<file path="src/rtl/core_lsu_pkg.sv">
// Shared types and constants for the core_lsu load/store unit.
// Holds the funct3 encodings, FSM state type and lane-offset helpers.
package core_lsu_pkg;

    localparam int DATA_WIDTH         = 32;
    localparam int MEM_TRANSFER_WIDTH = 4;
    localparam int REG_ADDR_WIDTH     = 5;

    localparam logic [2:0] LS_OP_B  = 3'b000;
    localparam logic [2:0] LS_OP_H  = 3'b001;
    localparam logic [2:0] LS_OP_W  = 3'b010;
    localparam logic [2:0] LS_OP_BU = 3'b100;
    localparam logic [2:0] LS_OP_HU = 3'b101;

    typedef enum logic [1:0] {
        LSU_IDLE   = 2'd0,
        LSU_REQ    = 2'd1,
        LSU_RDWAIT = 2'd2
    } lsu_state_e;

    // Byte offset of the naturally aligned container the access lands in.
    function automatic logic [1:0] lane_offset(input logic [2:0] op, input logic [1:0] addr_lo);
        case (op[1:0])
            2'b00:   return addr_lo;
            2'b01:   return {addr_lo[1], 1'b0};
            default: return 2'b00;
        endcase
    endfunction

    function automatic logic is_misaligned(input logic [2:0] op, input logic [1:0] addr_lo);
        case (op[1:0])
            2'b00:   return 1'b0;
            2'b01:   return addr_lo[0];
            default: return |addr_lo;
        endcase
    endfunction

endpackage

</file>
<file path="src/rtl/core_lsu_align.sv">
// Combinational lane logic: byte enables and store-data replication on the way out,
// load-data extraction and sign/zero extension on the way back.
module core_lsu_align
    import core_lsu_pkg::*;
(
    input  logic [2:0]                    ls_op,
    input  logic [1:0]                    addr_lo,
    input  logic [DATA_WIDTH-1:0]         store_data,
    input  logic [DATA_WIDTH-1:0]         rdata,
    output logic [MEM_TRANSFER_WIDTH-1:0] be,
    output logic [DATA_WIDTH-1:0]         wdata,
    output logic [DATA_WIDTH-1:0]         load_data
);

    logic [1:0]            offset;
    logic [DATA_WIDTH-1:0] shifted;

    always_comb begin
        offset  = lane_offset(ls_op, addr_lo);
        shifted = rdata >> {offset, 3'b000};

        case (ls_op[1:0])
            2'b00: begin
                be    = 4'b0001 << offset;
                wdata = {4{store_data[7:0]}};
            end
            2'b01: begin
                be    = 4'b0011 << offset;
                wdata = {2{store_data[15:0]}};
            end
            default: begin
                be    = 4'b1111;
                wdata = store_data;
            end
        endcase

        case (ls_op)
            LS_OP_B:  load_data = {{24{shifted[7]}}, shifted[7:0]};
            LS_OP_BU: load_data = {24'd0, shifted[7:0]};
            LS_OP_H:  load_data = {{16{shifted[15]}}, shifted[15:0]};
            LS_OP_HU: load_data = {16'd0, shifted[15:0]};
            default:  load_data = shifted;
        endcase
    end

endmodule

</file>
<file path="src/rtl/core_lsu.sv">
// Load/store unit between M and W: bus handshake FSM, timeout abort and W register.
// Optional feature: define LSU_MISALIGN_CHECK_EN to trap misaligned half/word accesses.
module core_lsu
    import core_lsu_pkg::*;
#(
    parameter int ADDR_WIDTH     = 16,
    parameter int TIMEOUT_CYCLES = 64,
    parameter int TMO_CNT_WIDTH  = 8
) (
    input  logic                          clk,
    input  logic                          rst_n,
    input  logic                          m_valid_i,
    input  logic                          m_load_i,
    input  logic                          m_store_i,
    input  logic [2:0]                    m_ls_op_i,
    input  logic [31:0]                   m_addr_i,
    input  logic [DATA_WIDTH-1:0]         m_wdata_i,
    input  logic [DATA_WIDTH-1:0]         m_regfile_rd_i,
    input  logic [REG_ADDR_WIDTH-1:0]     m_regfile_waddr_i,
    input  logic                          m_regfile_wr_i,
    output logic                          stall_o,
    output logic                          data_req_o,
    input  logic                          data_gnt_i,
    input  logic                          data_rvalid_i,
    output logic                          data_wr_o,
    output logic [ADDR_WIDTH-1:0]         data_addr_o,
    output logic [DATA_WIDTH-1:0]         data_wdata_o,
    output logic [MEM_TRANSFER_WIDTH-1:0] data_be_o,
    input  logic [DATA_WIDTH-1:0]         data_rdata_i,
    output logic                          w_valid_o,
    output logic [REG_ADDR_WIDTH-1:0]     w_regfile_waddr_o,
    output logic                          w_regfile_wr_o,
    output logic [DATA_WIDTH-1:0]         w_regfile_wdata_o,
    output logic                          w_bus_err_o,
    output logic                          w_misaligned_o
);

    localparam logic [TMO_CNT_WIDTH-1:0] TMO_LIMIT =
        TMO_CNT_WIDTH'((TIMEOUT_CYCLES == 0) ? 0 : TIMEOUT_CYCLES - 1);

    lsu_state_e              state_q, state_d;
    logic [TMO_CNT_WIDTH-1:0] tmo_cnt_q;
    logic                    access, is_load, is_store, misaligned, issue;
    logic                    complete, abort, timeout_hit;
    logic [DATA_WIDTH-1:0]   load_data;
    logic                    unused_addr_hi;

    assign access   = m_valid_i & (m_load_i | m_store_i);
    assign is_load  = m_load_i;
    assign is_store = m_store_i & ~m_load_i;

`ifdef LSU_MISALIGN_CHECK_EN
    assign misaligned = access & is_misaligned(m_ls_op_i, m_addr_i[1:0]);
`else
    assign misaligned = 1'b0;
`endif

    assign issue          = access & ~misaligned;
    assign unused_addr_hi = ^(m_addr_i >> ADDR_WIDTH);

    assign data_addr_o = {m_addr_i[ADDR_WIDTH-1:2], 2'b00};
    assign data_wr_o   = issue & is_store;

    core_lsu_align u_align (
        .ls_op      (m_ls_op_i),
        .addr_lo    (m_addr_i[1:0]),
        .store_data (m_wdata_i),
        .rdata      (data_rdata_i),
        .be         (data_be_o),
        .wdata      (data_wdata_o),
        .load_data  (load_data)
    );

    // The counter holds the number of cycles already spent outside IDLE.
    assign timeout_hit = (TIMEOUT_CYCLES != 0) && (state_q != LSU_IDLE) && (tmo_cnt_q == TMO_LIMIT);

    always_ff @(posedge clk or negedge rst_n) begin
        if (!rst_n) begin
            state_q <= LSU_IDLE;
        end else begin
            state_q <= state_d;
        end
    end

    always_comb begin
        state_d = state_q;
        case (state_q)
            LSU_IDLE: begin
                if (issue) begin
                    if (!data_gnt_i) begin
                        state_d = LSU_REQ;
                    end else if (is_load) begin
                        state_d = LSU_RDWAIT;
                    end
                end
            end
            LSU_REQ: begin
                if (data_gnt_i) begin
                    state_d = is_load ? LSU_RDWAIT : LSU_IDLE;
                end else if (timeout_hit) begin
                    state_d = LSU_IDLE;
                end
            end
            LSU_RDWAIT: begin
                if (data_rvalid_i || timeout_hit) begin
                    state_d = LSU_IDLE;
                end
            end
            default: state_d = LSU_IDLE;
        endcase
    end

    // A response arriving in the timeout cycle still completes the access.
    always_comb begin
        data_req_o = 1'b0;
        complete   = 1'b0;
        abort      = 1'b0;
        case (state_q)
            LSU_IDLE: begin
                data_req_o = issue;
                complete   = misaligned | (issue & is_store & data_gnt_i);
            end
            LSU_REQ: begin
                data_req_o = 1'b1;
                complete   = is_store & data_gnt_i;
                abort      = ~data_gnt_i & timeout_hit;
            end
            LSU_RDWAIT: begin
                complete = data_rvalid_i;
                abort    = ~data_rvalid_i & timeout_hit;
            end
            default: ;
        endcase
        stall_o = access & ~(complete | abort);
    end

    always_ff @(posedge clk or negedge rst_n) begin
        if (!rst_n) begin
            tmo_cnt_q <= '0;
        end else if (state_q == LSU_IDLE || state_d == LSU_IDLE) begin
            tmo_cnt_q <= '0;
        end else begin
            tmo_cnt_q <= tmo_cnt_q + 1'b1;
        end
    end

    always_ff @(posedge clk or negedge rst_n) begin
        if (!rst_n) begin
            w_valid_o         <= 1'b0;
            w_regfile_waddr_o <= '0;
            w_regfile_wr_o    <= 1'b0;
            w_regfile_wdata_o <= '0;
            w_bus_err_o       <= 1'b0;
            w_misaligned_o    <= 1'b0;
        end else if (stall_o || !m_valid_i) begin
            w_valid_o      <= 1'b0;
            w_regfile_wr_o <= 1'b0;
            w_bus_err_o    <= 1'b0;
            w_misaligned_o <= 1'b0;
        end else begin
            w_valid_o         <= 1'b1;
            w_regfile_waddr_o <= m_regfile_waddr_i;
            w_regfile_wr_o    <= m_regfile_wr_i & ~abort & ~misaligned;
            w_regfile_wdata_o <= (access & is_load) ? load_data : m_regfile_rd_i;
            w_bus_err_o       <= abort;
            w_misaligned_o    <= misaligned;
        end
    end

endmodule

</file>
<file path="config.mk">
export PLATFORM = ihp-sg13g2
export DESIGN_NAME = core_lsu
export DESIGN_NICKNAME = d
export VERILOG_FILES = /design/src/rtl/core_lsu_pkg.sv /design/src/rtl/core_lsu_align.sv /design/src/rtl/core_lsu.sv
export SDC_FILE = /design/constraint.sdc
export NUM_CORES = 1
export LEC_CHECK = 0
export ABC_AREA = 1
export ABC_CLOCK_PERIOD_IN_PS = 2700
export BUFFER_PORTS_ARGS = -buffer_cell sg13g2_buf_2
export CAP_MARGIN = 0
export CORE_AREA = 18 18 113 162
export CTS_CLUSTER_DIAMETER = 40
export DETAILED_ROUTE_END_ITERATION = 8
export DIE_AREA = 0 0 131 180
export MAX_ROUTING_LAYER = Metal4
export PLACE_DENSITY = 0.94
export SLEW_MARGIN = 20
export SYNTH_ARGS = -nofsm -noshare
export SYNTH_HDL_FRONTEND = slang
export SYNTH_SLANG_ARGS = --single-unit
</file>
<file path="constraint.sdc">
create_clock -name clk -period 2.7 [get_ports clk]
set_clock_uncertainty 0.05 [all_clocks]
set_input_delay 0.27 -clock clk [delete_from_list [all_inputs] [get_ports clk]]
set_output_delay 0.27 -clock clk [all_outputs]
set_load 0.02 [all_outputs]
</file>
* Word level (Yosys, flattened, before mapping) *
Index checks and enable logic that the tools add are counted.

operators by class
  add/subtract/negate cells = 1
  multipliers = 0
  divide/modulo/power cells = 0
  magnitude comparators = 0
  equality and inequality tests = 7
  shift-type cells = 3
  mux-type cells = 20
  bitwise gates (word level) = 17
  reduce and logical (&&, ||, !) cells = 10

operators with widths
  cell                                                               count
  32-bit one-hot mux with 4 select lines                             1
  32-bit one-hot mux with 2 select lines                             1
  32-bit two-way mux                                                 1
  32-bit by 5-bit right shift with 32-bit output                     1
  2-bit two-way mux                                                  7
  1-bit bitwise AND                                                  10
  8-bit by 1-bit adder with 8-bit output, second input constant      1
  8-bit by 6-bit == test with 1-bit output, second input constant    1
  8-bit two-way mux                                                  1
  4-bit one-hot mux with 2 select lines                              1
  3-bit == test, second input constant                               2
  2-bit zero test                                                    3
  2-bit one-hot mux with 3 select lines                              1
  1-bit inverter                                                     5
  2-bit by 1-bit == test with 1-bit output, second input constant    2
  1-bit one-hot mux with 2 select lines                              2
  2-bit one-hot mux with 2 select lines                              1
  1-bit by 2-bit << shifter with 4-bit output, first input constant  1
  2-bit by 2-bit << shifter with 4-bit output, first input constant  1
  3-bit by 1-bit == test with 1-bit output, second input constant    1
  3-bit zero test                                                    1
  1-bit logical OR                                                   3
  1-bit two-way mux                                                  3
  1-bit one-hot mux with 3 select lines                              1
  other kinds (5)                                                    6

word-level totals
  register bits = 50
  bits in latches = 0
  bits in writable memories = 0
  ROM bits = 0
  bits of input ports = 144
  word-level logic and storage cells = 65
  memories kept = 0

* Longest topological paths before layout *
Gate-level depths: netlist of run 1.

  word-level depth = 10
  depth in mapped cells = 12

* By module *
From an unflattened synthesis of run 1, not the netlist that was laid out.

second synthesis, totals
  cell total of the unflattened synthesis = 518
  area, all modules = 6689.4 um^2

modules (own cells, without submodules)
  module          instances  cells each  area each (um^2)  seq. area each (um^2)
  core_lsu        1          295         4793.6            2449.4
  core_lsu_align  1          223         1895.7            0.0

* Worst setup path after synthesis of run 1 *
No wires, ideal clock.

  path type = input-to-reg
  start point = in m_ls_op_i[1]
  end point = reg w_regfile_wdata_o[27]
  setup time = 0.119 ns
  arrival time = 1.153 ns
  path slack = 1.378 ns
  cell stages on the path = 12
  buffers on the path = 4
  cells stage by stage = buf_4 -> nor2_1 -> nand2_1 -> buf_2 -> inv_2 -> o21ai_1 -> nand4_1 -> buf_4 -> buf_4 -> nand3_1 -> nand2_1 -> nand2_1

between the ends
  word-level cells in the longest chain between the ends = 5

ends and longest elaborated chain
  element                                                                      line                  text
  from (decl)                                                                  core_lsu.sv:15        input logic [2:0] m_ls_op_i,
  2-bit by 1-bit == test with 1-bit output or 2-bit zero test (tied branches)  core_lsu_pkg.sv:23    case (op[1:0])
  2-bit one-hot mux with 2 select lines                                        core_lsu_pkg.sv:23
  32-bit by 5-bit right shift with 32-bit output                               core_lsu_align.sv:20  shifted = rdata >> {offset, 3'b000};
  32-bit one-hot mux with 4 select lines (*)                                   core_lsu_align.sv:37  case (ls_op)
  32-bit two-way mux (*)                                                       core_lsu.sv:164       w_regfile_wdata_o <= (access & is_load) ? load_data : m_regfile_rd_i;
  to (signal assigned)                                                         core_lsu.sv:164
  to (decl)                                                                    core_lsu.sv:33        output logic [DATA_WIDTH-1:0] w_regfile_wdata_o,

Mark *: on every way between the ends. The rest lies on a longest branch, timed or not.
A chain may end at the register's enable or synchronous reset.

* Worst setup path in the final report of run 1 *
  start point = reg tmo_cnt_q[0]
  end point = reg w_regfile_wdata_o[28]

between the ends
  word-level cells in the longest chain between the ends = 8

ends and longest elaborated chain
  element                                       line                              text
  from (decl)                                   core_lsu.sv:42                    logic [TMO_CNT_WIDTH-1:0] tmo_cnt_q;
  from (signal assigned)                        core_lsu.sv:143                   tmo_cnt_q <= tmo_cnt_q + 1'b1;
  8-bit by 6-bit == test with 1-bit output (*)  core_lsu.sv:75                    assign timeout_hit = (TIMEOUT_CYCLES != 0) && (state_q != LSU_IDLE) && (tmo_cnt_q == TMO_LIMIT);
  1-bit logical AND (*)                         core_lsu.sv:75
  1-bit bitwise AND, on equally long branches   core_lsu.sv:130, core_lsu.sv:126
  1-bit one-hot mux with 2 select lines (*)     core_lsu.sv:118                   case (state_q)
  1-bit bitwise OR (*)                          core_lsu.sv:134                   stall_o = access & ~(complete | abort);
  1-bit inverter (*)                            core_lsu.sv:134
  1-bit bitwise AND (*)                         core_lsu.sv:134
  1-bit logical OR (*)                          core_lsu.sv:155                   end else if (stall_o || !m_valid_i) begin

Marks and branches as above.

==> qor.yml, run 1 <==
critical_path:
  cp-start-kind: "register"
  cp_max_fo: 8
  worst_r2r_endpoint: "w_regfile_wdata_o[28]$_DFFE_PN0N_"
  worstPathRequired_ns: 2.71
  cp_top_family: "simple AND/OR/NAND/NOR gates"
  cp_cell_sequence: "nand3_1 > nor3_2 > nand4_1 > nand2_2 > nand2_2 > buf_1 > buf_1 > nor2b_1 > nand2_1 > nand2_1"
  endpoint_kind: "register"
  cp.arrival_ns: 1.78
  critPathMaxStageDelay_ns: 0.26
  slowest_stage: "nand4_1"
  reg2reg_depth: 10
  crit_start: "tmo_cnt_q[0]$_DFF_PN0_"
  reg2reg_slack_ns: 0.93
  timing.rr.start: "tmo_cnt_q[0]$_DFF_PN0_"
  cp_num_cells: 10
  worst-setup-path-type: "reg2reg"
  worst-path-buf-inv: 2
  cp-endpoint: "w_regfile_wdata_o[28]$_DFFE_PN0N_"
detailed_routing:
  drtIter0Drc: 304
  viasPerCell: 5.53
  final_antenna_net_count: 0
  metal3_length_um: 7440
  vias: 4122
  drt-metal2-wl_um: 9710
  drt-total-wl_um: 18400
  wl_metal4_um: 1290
  first_pass_iters: 5
  wl_per_cell_um: 24.8
  drcViolationCount: 0
placed_design:
  io_buffer_count: 192
  place_hpwl_um: 16000
  gp_congestion: 0.809
power:
  switching_power_mw: 0.507
  p_seq_share_pct: 55.4
  power_frac_comb_pct: 23.3
  swShare_pct: 24.4
  power-per-cell-area_nw_per_um2: 248
  power_frac_clock_pct: 21.2
  p_int_mw: 1.57
  peakVddDrop_mv: 2.88
  cellLeakagePower_nw: 351
  total_power_mw: 2.08
sta:
  finalSetupViolations: 0
  hold_viol: 0
  drv_slew: 0
  finalCritPeriodShare_pct: 65.6
  rsz0062_at_grt: "false"
  fin_setup_tns_ns: 0
  maxSlewHeadroom_pct: 89.3
  period_needed_ns: 1.77
  worst_pin_slew_ns: 0.269
  fmax_ghz: 0.565
  drv_fanout: 0
status:
  status: "completed"
synth:
  yosys.cell_count.top_type: "nand2_1"
  synth_ff_type: "dfrbpq_1"
  yosys-top-cells-count: "nand2_1 (160), o21ai_1 (54), dfrbpq_1 (50), inv_1 (49)"
  synth_cells: 541
  yosysSeqAreaShare_pct: 37.6
  syn_avg_cell_area_um2: 12.0
  ys_seq_elements: 50
  yosysTopAreaCellShare_pct: 37.6
  yosysWarningCount: 1
  synth_area_leaders: "dfrbpq_1 (38%), nand2_1 (18%), o21ai_1 (7.5%), nand3_1 (4.9%), a21oi_1 (4.7%)"
  syn-cell-area_um2: 6510
  ys_types: 26
  yosysTopAreaCell: "dfrbpq_1"
floorplanning:
  taps: 0
  core_um2: 13200
  fp.dieH_um: 180
  ios: 240
  die_area_um2: 23600
  std_cell_rows: 37
  initial_core_util_pct: 49.3
  fp.dieW_um: 131
clocking:
  cts_tree: "built"
  clkLatencyLatePin_ns: 0.17
  numCtsBuffers: 9
  clock-root-buffer: "buf_8"
  cts_max_level: 3
  clock_sinks: 50
  cts.path.max_buffers: 2
  clkSlewWorstSetupHoldPaths_ns: 0.03
  hold_buffers: 0
  ctsResizeCount: 0
  postCtsSetupBuffers: 0
cells_and_area:
  nNetsFinal: 885
  areaGrowthSynthToFinish_pct: 28.4
  utilization_pct: 63.3
  nFillCells: 741
  drive_gt1_share_pct: 27.9
  n_antenna_cell: 0
global_routing:
  first_global_vias: 4082
  antenna_found_initial: 0
  grt_overflow: 0
  grt_start_max_net_pins: 9
  grt_util_all_layers_pct: 14.8
  grt_pass1_wl_um: 27800
job:
  drv_cap: 0
worst_hold_path:
  hold_class: "in2reg"
  min_delay_path_depth: 2
==> per-stage QoR <==
stage	setup WS, ns	hold slack (ns)	cells	cell area [µm²]
3_5_place_dp	0.801	0.230	730	8120
2_1_floorplan	1.38	0.220	543	6530
3_3_place_gp	0.861	0.227	730	8120
5_1_grt	0.708	0.189	745	8370
6_report	0.930	0.204	745	8370
4_1_cts	0.938	0.194	745	8370
==> final cells by class <==
cell class	count	area, µm²	area share [%]
inverter	52	288	3.45
tie	3	21.8	0.260
sequential	50	2450	29.3
clock inverter	6	32.7	0.390
multi-input combinational	384	3260	39.0
timing repair buffer	241	2100	25.1
clock buffer	9	212	2.54
==> how the worst min path moves through the flow <==
stage	from	to	slack, ns
5_1_grt	m_regfile_wr_i	w_regfile_wr_o$_DFF_PN0_	0.19
6_report	m_regfile_wr_i	w_regfile_wr_o$_DFF_PN0_	0.20
4_1_cts	m_regfile_wr_i	w_regfile_wr_o$_DFF_PN0_	0.19
3_5_place_dp	w_regfile_wdata_o[3]$_DFFE_PN0N_	w_regfile_wdata_o[3]$_DFFE_PN0N_	0.23
2_1_floorplan	tmo_cnt_q[0]$_DFF_PN0_	tmo_cnt_q[0]$_DFF_PN0_	0.22
3_3_place_gp	w_regfile_waddr_o[4]$_DFFE_PN0N_	w_regfile_waddr_o[4]$_DFFE_PN0N_	0.23
==> worst reg2reg max path, stage delays in order (launching register included) <==
cell	delay [ns]
dfrbpq_1	0.21
nand3_1	0.23
nor3_2	0.19
nand4_1	0.26
nand2_2	0.08
nand2_2	0.11
buf_1	0.16
buf_1	0.17
nor2b_1	0.08
nand2_1	0.07
nand2_1	0.04
==> power by group through the flow <==
stage	Sequential, mW	Clock, mW	Combinational (mW)
2_1_floorplan	1.21	0	0.226
3_3_place_gp	1.15	0	0.470
3_5_place_dp	1.16	0	0.485
4_1_cts	1.15	0.445	0.487
5_1_grt	1.16	0.470	0.531
6_report	1.15	0.441	0.485
==> registers in the layout (all words and copies together), names as in the netlist <==
name and cells:
state_q 2, tmo_cnt_q 8, w_regfile_waddr_o 5, w_regfile_wdata_o 32
w_regfile_wr_o 1, w_valid_o 1, w_bus_err_o 1
==> cell usage in the layout, fill, tap and decap left out <==
cell type and count:
buf_2 192, nand2_1 160, inv_1 55, o21ai_1 54, dfrbpq_1 50, buf_1 49, nand3_1 35, a21oi_1 34
nor2_1 30, nor2b_1 27, nand2b_1 19, buf_8 9, mux2_1 8, xnor2_1 4, inv_2 3, nand2_2 3
tielo 3, nor3_1 2, nand4_1 2, nor3_2 1, and2_1 1, nand3b_1 1, a22oi_1 1, xor2_1 1
and3_1 1
==> kinds of logic (layout without fill, tap and decap cells) <==
| logic type | after synthesis | count (layout) | synth area share (%) |
|---|---|---|---|
| multiplexers | 8 | 8 | 2.23 |
| AO/OA/AOI/OAI | 89 | 89 | 12.4 |
| buffers and inverters | 106 | 308 | 12.2 |
| AND/OR/NAND/NOR | 282 | 282 | 34.3 |
| XOR/XNOR | 5 | 5 | 1.11 |
| flip-flops | 50 | 50 | 37.6 |
| other | 1 | 3 | 0.111 |
==> metal layers <==
metal	GRT usage, %	part of all wire [%]
Metal2	28.7	53
Metal3	14.6	40
Metal4	0.943	7.0
Metal5	-	0
Power figures use the tool's default switching activity.
==> run 2: changes to the inputs <==
--- a/config.mk
+++ b/config.mk
@@ -5,16 +5,16 @@
 export SDC_FILE = /design/constraint.sdc
 export NUM_CORES = 1
 export LEC_CHECK = 0
-export ABC_AREA = 1
-export ABC_CLOCK_PERIOD_IN_PS = 2700
+export ABC_AREA = 0
+export ABC_CLOCK_PERIOD_IN_PS = 1810
 export BUFFER_PORTS_ARGS = -buffer_cell sg13g2_buf_2
 export CAP_MARGIN = 0
-export CORE_AREA = 18 18 113 162
+export CORE_AREA = 18 18 117 168
 export CTS_CLUSTER_DIAMETER = 40
 export DETAILED_ROUTE_END_ITERATION = 8
-export DIE_AREA = 0 0 131 180
+export DIE_AREA = 0 0 135 186
 export MAX_ROUTING_LAYER = Metal4
-export PLACE_DENSITY = 0.94
+export PLACE_DENSITY = 0.89
 export SLEW_MARGIN = 20
 export SYNTH_ARGS = -nofsm -noshare
 export SYNTH_HDL_FRONTEND = slang
==> constraint.sdc (replaced) <==
create_clock -name clk -period 1.81 [get_ports clk]
set_clock_uncertainty 0.05 [all_clocks]
set_input_delay 0.181 -clock clk [delete_from_list [all_inputs] [get_ports clk]]
set_output_delay 0.181 -clock clk [all_outputs]
set_load 0.02 [all_outputs]
==> qor.yml, run 2 <==
placed_design:
  place_hpwl_um: 16800  # was 16000 µm
  dp.cells: 642  # was 730
  gp_congestion: 0.816  # was 0.809
  io_buffer_count: 192  # unchanged
critical_path:
  critPathMaxStageDelay_ns: 0.23  # was 0.26 ns
  endpoint_kind: "register"  # unchanged
  worst-setup-path-type: "reg2reg"  # unchanged
  cp-start-kind: "register"  # unchanged
  cpMostUsedCell: "buf_1"
  slowest_stage: "and4_1"  # was nand4_1
  cp_cell_sequence: "and4_1 > and4_1 > a221oi_1 > buf_1 > buf_1 > buf_1 > or3_1 > o21ai_1"  # was nand3_1 > nor3_2 > nand4_1 > nand2_2 > nand2_2 > buf_1 > buf_1 > nor2b_1 > nand2_1 > nand2_1
  worstPathRequired_ns: 1.80  # was 2.71 ns
  cp.arrival_ns: 1.66  # was 1.78 ns
  cp_max_fo: 8  # unchanged
cells_and_area:
  drive_gt1_share_pct: 31.2  # was 27.9%
  nFillCells: 789  # was 741
  largest_register_ffs: 32  # unchanged
  areaGrowthSynthToFinish_pct: 28.6  # was 28.4%
  mostFrequentLayoutCells: "buf_2 (192), o21ai_1 (77), buf_1 (58)"  # was buf_2 (192), nand2_1 (160), inv_1 (55)
  nNetsFinal: 797  # was 885
  n_antenna_cell: 0  # unchanged
  largest_register: "w_regfile_wdata_o"  # unchanged
  layoutNonFillerInstCount: 657  # was 745
  final_common_cell: "buf_2"  # unchanged
  top_regs: "w_regfile_wdata_o x32, tmo_cnt_q x8, w_regfile_waddr_o x5"  # unchanged
power:
  power-per-cell-area_nw_per_um2: 367  # was 248 nW/µm²
  power_frac_comb_pct: 24.4  # was 23.3%
  p_int_mw: 2.38  # was 1.57 mW
  peakVddDrop_mv: 3.65  # was 2.88 mV
  p_seq_share_pct: 54.6  # was 55.4%
  swShare_pct: 24.3  # was 24.4%
  switching_power_mw: 0.763  # was 0.507 mW
  cellLeakagePower_nw: 427  # was 351 nW
  power_frac_clock_pct: 21.0  # was 21.2%
floorplanning:
  fp.dieW_um: 135  # was 131 µm
  die_area_um2: 25100  # was 23600 µm²
  taps: 0  # unchanged
  ios: 240  # unchanged
  core_um2: 14500  # was 13200 µm²
  std_cell_rows: 39  # was 37
  initial_core_util_pct: 45.9  # was 49.3%
  fp.dieH_um: 186  # was 180 µm
detailed_routing:
  viasPerCell: 6.12  # was 5.53
  vias: 4020  # was 4122
  drcViolationCount: 0  # unchanged
  final_antenna_net_count: 0  # unchanged
  wl_per_cell_um: 29.5  # was 24.8 µm
  drtIter0Drc: 357  # was 304
  first_pass_iters: 4  # was 5
  drt-total-wl_um: 19400  # was 18400 µm
sta:
  drv_slew: 0  # unchanged
  finalCritPeriodShare_pct: 92.0  # was 65.6%
  fmax_ghz: 0.601  # was 0.565 GHz
  finalSetupViolations: 0  # unchanged
  period_needed_ns: 1.67  # was 1.77 ns
  drv_fanout: 0  # unchanged
  maxSlewHeadroom_pct: 87.0  # was 89.3%
  rsz0062_at_grt: "false"  # unchanged
  hold_viol: 0  # unchanged
  worst_pin_slew_ns: 0.326  # was 0.269 ns
  fin_setup_tns_ns: 0  # unchanged
global_routing:
  grt_overflow: 0  # unchanged
  grt_pass1_wl_um: 28900  # was 27800 µm
  grt_start_max_net_pins: 9  # unchanged
  grt_util_all_layers_pct: 14.6  # was 14.8%
  antenna_found_initial: 0  # unchanged
  first_global_vias: 4051  # was 4082
clocking:
  cts_max_level: 3  # unchanged
  clkSlewWorstSetupHoldPaths_ns: 0.03  # about the same
  hold_buffers: 0  # unchanged
  cts_tree: "built"  # unchanged
  postCtsSetupBuffers: 0  # unchanged
  ctsResizeCount: 0  # unchanged
  numCtsBuffers: 9  # unchanged
  clock_sinks: 50  # unchanged
  clkLatencyLatePin_ns: 0.18  # was 0.17 ns
  cts.path.max_buffers: 2  # unchanged
  clock-root-buffer: "buf_8"  # unchanged
synth:
  synth_cells: 455  # was 541
  yosysWarningCount: 1  # unchanged
  yosys.cell_count.top_type: "o21ai_1"  # was nand2_1
  ys_types: 31  # was 26
  synth_area_leaders: "dfrbpq_1 (37%), mux2_1 (11%), o21ai_1 (10%), buf_1 (5.2%), or3_1 (4.6%)"  # was dfrbpq_1 (38%), nand2_1 (18%), o21ai_1 (7.5%), nand3_1 (4.9%), a21oi_1 (4.7%)
  synth_ff_type: "dfrbpq_1"  # unchanged
  yosysSeqAreaShare_pct: 36.8  # was 37.6%
  yosys-top-cells-count: "o21ai_1 (77), dfrbpq_1 (50), buf_1 (48), mux2_1 (41), nor2_1 (34)"  # was nand2_1 (160), o21ai_1 (54), dfrbpq_1 (50), inv_1 (49)
  ys_seq_elements: 50  # unchanged
  syn-cell-area_um2: 6660  # was 6510 µm²
  syn_avg_cell_area_um2: 14.6  # was 12.0 µm²
  yosysTopAreaCellShare_pct: 36.8  # was 37.6%
  yosysTopAreaCell: "dfrbpq_1"  # unchanged
job:
  drv_cap: 0  # unchanged
status:
  status: "completed"  # unchanged
worst_hold_path:
  hold_class: "in2reg"  # unchanged
==> run 2: cells by family (layout without fill, tap and decap cells) <==
family,Yosys count,after routing,share of synthesized area (%)
compound gates,106,106,15.0
xor+xnor,7,7,1.52
buf+inv,92,292,10.3
flops,50,50,36.8
mux,48,48,15.2
other cells,1,3,0.109
simple gates,151,151,21.1
==> run 2: metrics by stage <==
step | instance area (µm²) | setup WS, ns | power, mW | util [%] | hold WS [ns]
3_5_place_dp | 8320 | 0.186 | 2.49 | 57.4 | 0.236
2_1_floorplan | 6680 | 0.374 | 2.16 | - | 0.221
4_1_cts | 8570 | 0.165 | 3.16 | 59.1 | 0.0941
5_1_grt | 8570 | 0.0187 | 3.27 | 59.1 | 0.0874
6_report | 8570 | 0.145 | 3.14 | 59.1 | 0.107
3_3_place_gp | 8320 | 0.222 | 2.46 | 57.4 | 0.229
==> run 2: critical path, delay by kind of cell (launching register included) <==
kind                   cells  cell delay, ns
buffers and inverters      3            0.46
flip-flops                 1            0.22
AND/OR/NAND/NOR            3            0.60
AO/OA/AOI/OAI              2            0.20
==> run 2: path summary, 6_finish.rpt <==
path / startpoint / endpoint / slack (ns) / depth (start not counted)
max: tmo_cnt_q[0]$_DFF_PN0_ / w_regfile_wdata_o[29]$_DFFE_PN0N_ / 0.14 / 8
max reg2reg: tmo_cnt_q[0]$_DFF_PN0_ / w_regfile_wdata_o[29]$_DFFE_PN0N_ / 0.14 / 8
max in group asynchronous: rst_n / w_regfile_wdata_o[27]$_DFFE_PN0N_ / 1.00 / 3
min reg2reg: w_regfile_wdata_o[18]$_DFFE_PN0N_ / w_regfile_wdata_o[18]$_DFFE_PN0N_ / 0.24 / 2
min in group asynchronous: rst_n / state_q[0]$_DFF_PN0_ / 0.20 / 1
min: m_regfile_wr_i / w_regfile_wr_o$_DFF_PN0_ / 0.11 / 2
==> run 2: power by group through the flow <==
| stage | registers [mW] | logic [mW] | clock network [mW] |
|---|---|---|---|
| after CTS | 1.72 | 0.768 | 0.672 |
| after floorplan | 1.79 | 0.366 | 0 |
| after global routing | 1.73 | 0.827 | 0.716 |
| after detailed placement | 1.73 | 0.764 | 0 |
| after global placement | 1.72 | 0.740 | 0 |
| final | 1.72 | 0.768 | 0.660 |
==> run 2: final cells by class <==
class / instances / area, µm² / share of cell area, %
Clock inverter: 6 / 32.7 / 0.381
Inverter: 26 / 145 / 1.69
Clock buffer: 9 / 212 / 2.48
Sequential cell: 50 / 2450 / 28.6
Tie cell: 3 / 21.8 / 0.254
Multi-Input combinational cell: 312 / 3520 / 41.1
Timing Repair Buffer: 251 / 2190 / 25.5
==> run 2: layer usage <==
layer	vias to the layer above	routed length, µm	GRT usage [%]
Metal1	1990	-	-
Metal2	1836	10000	27.4
Metal3	194	8220	15.3
Metal4	0	1180	0.857
Metal5	-	0	-
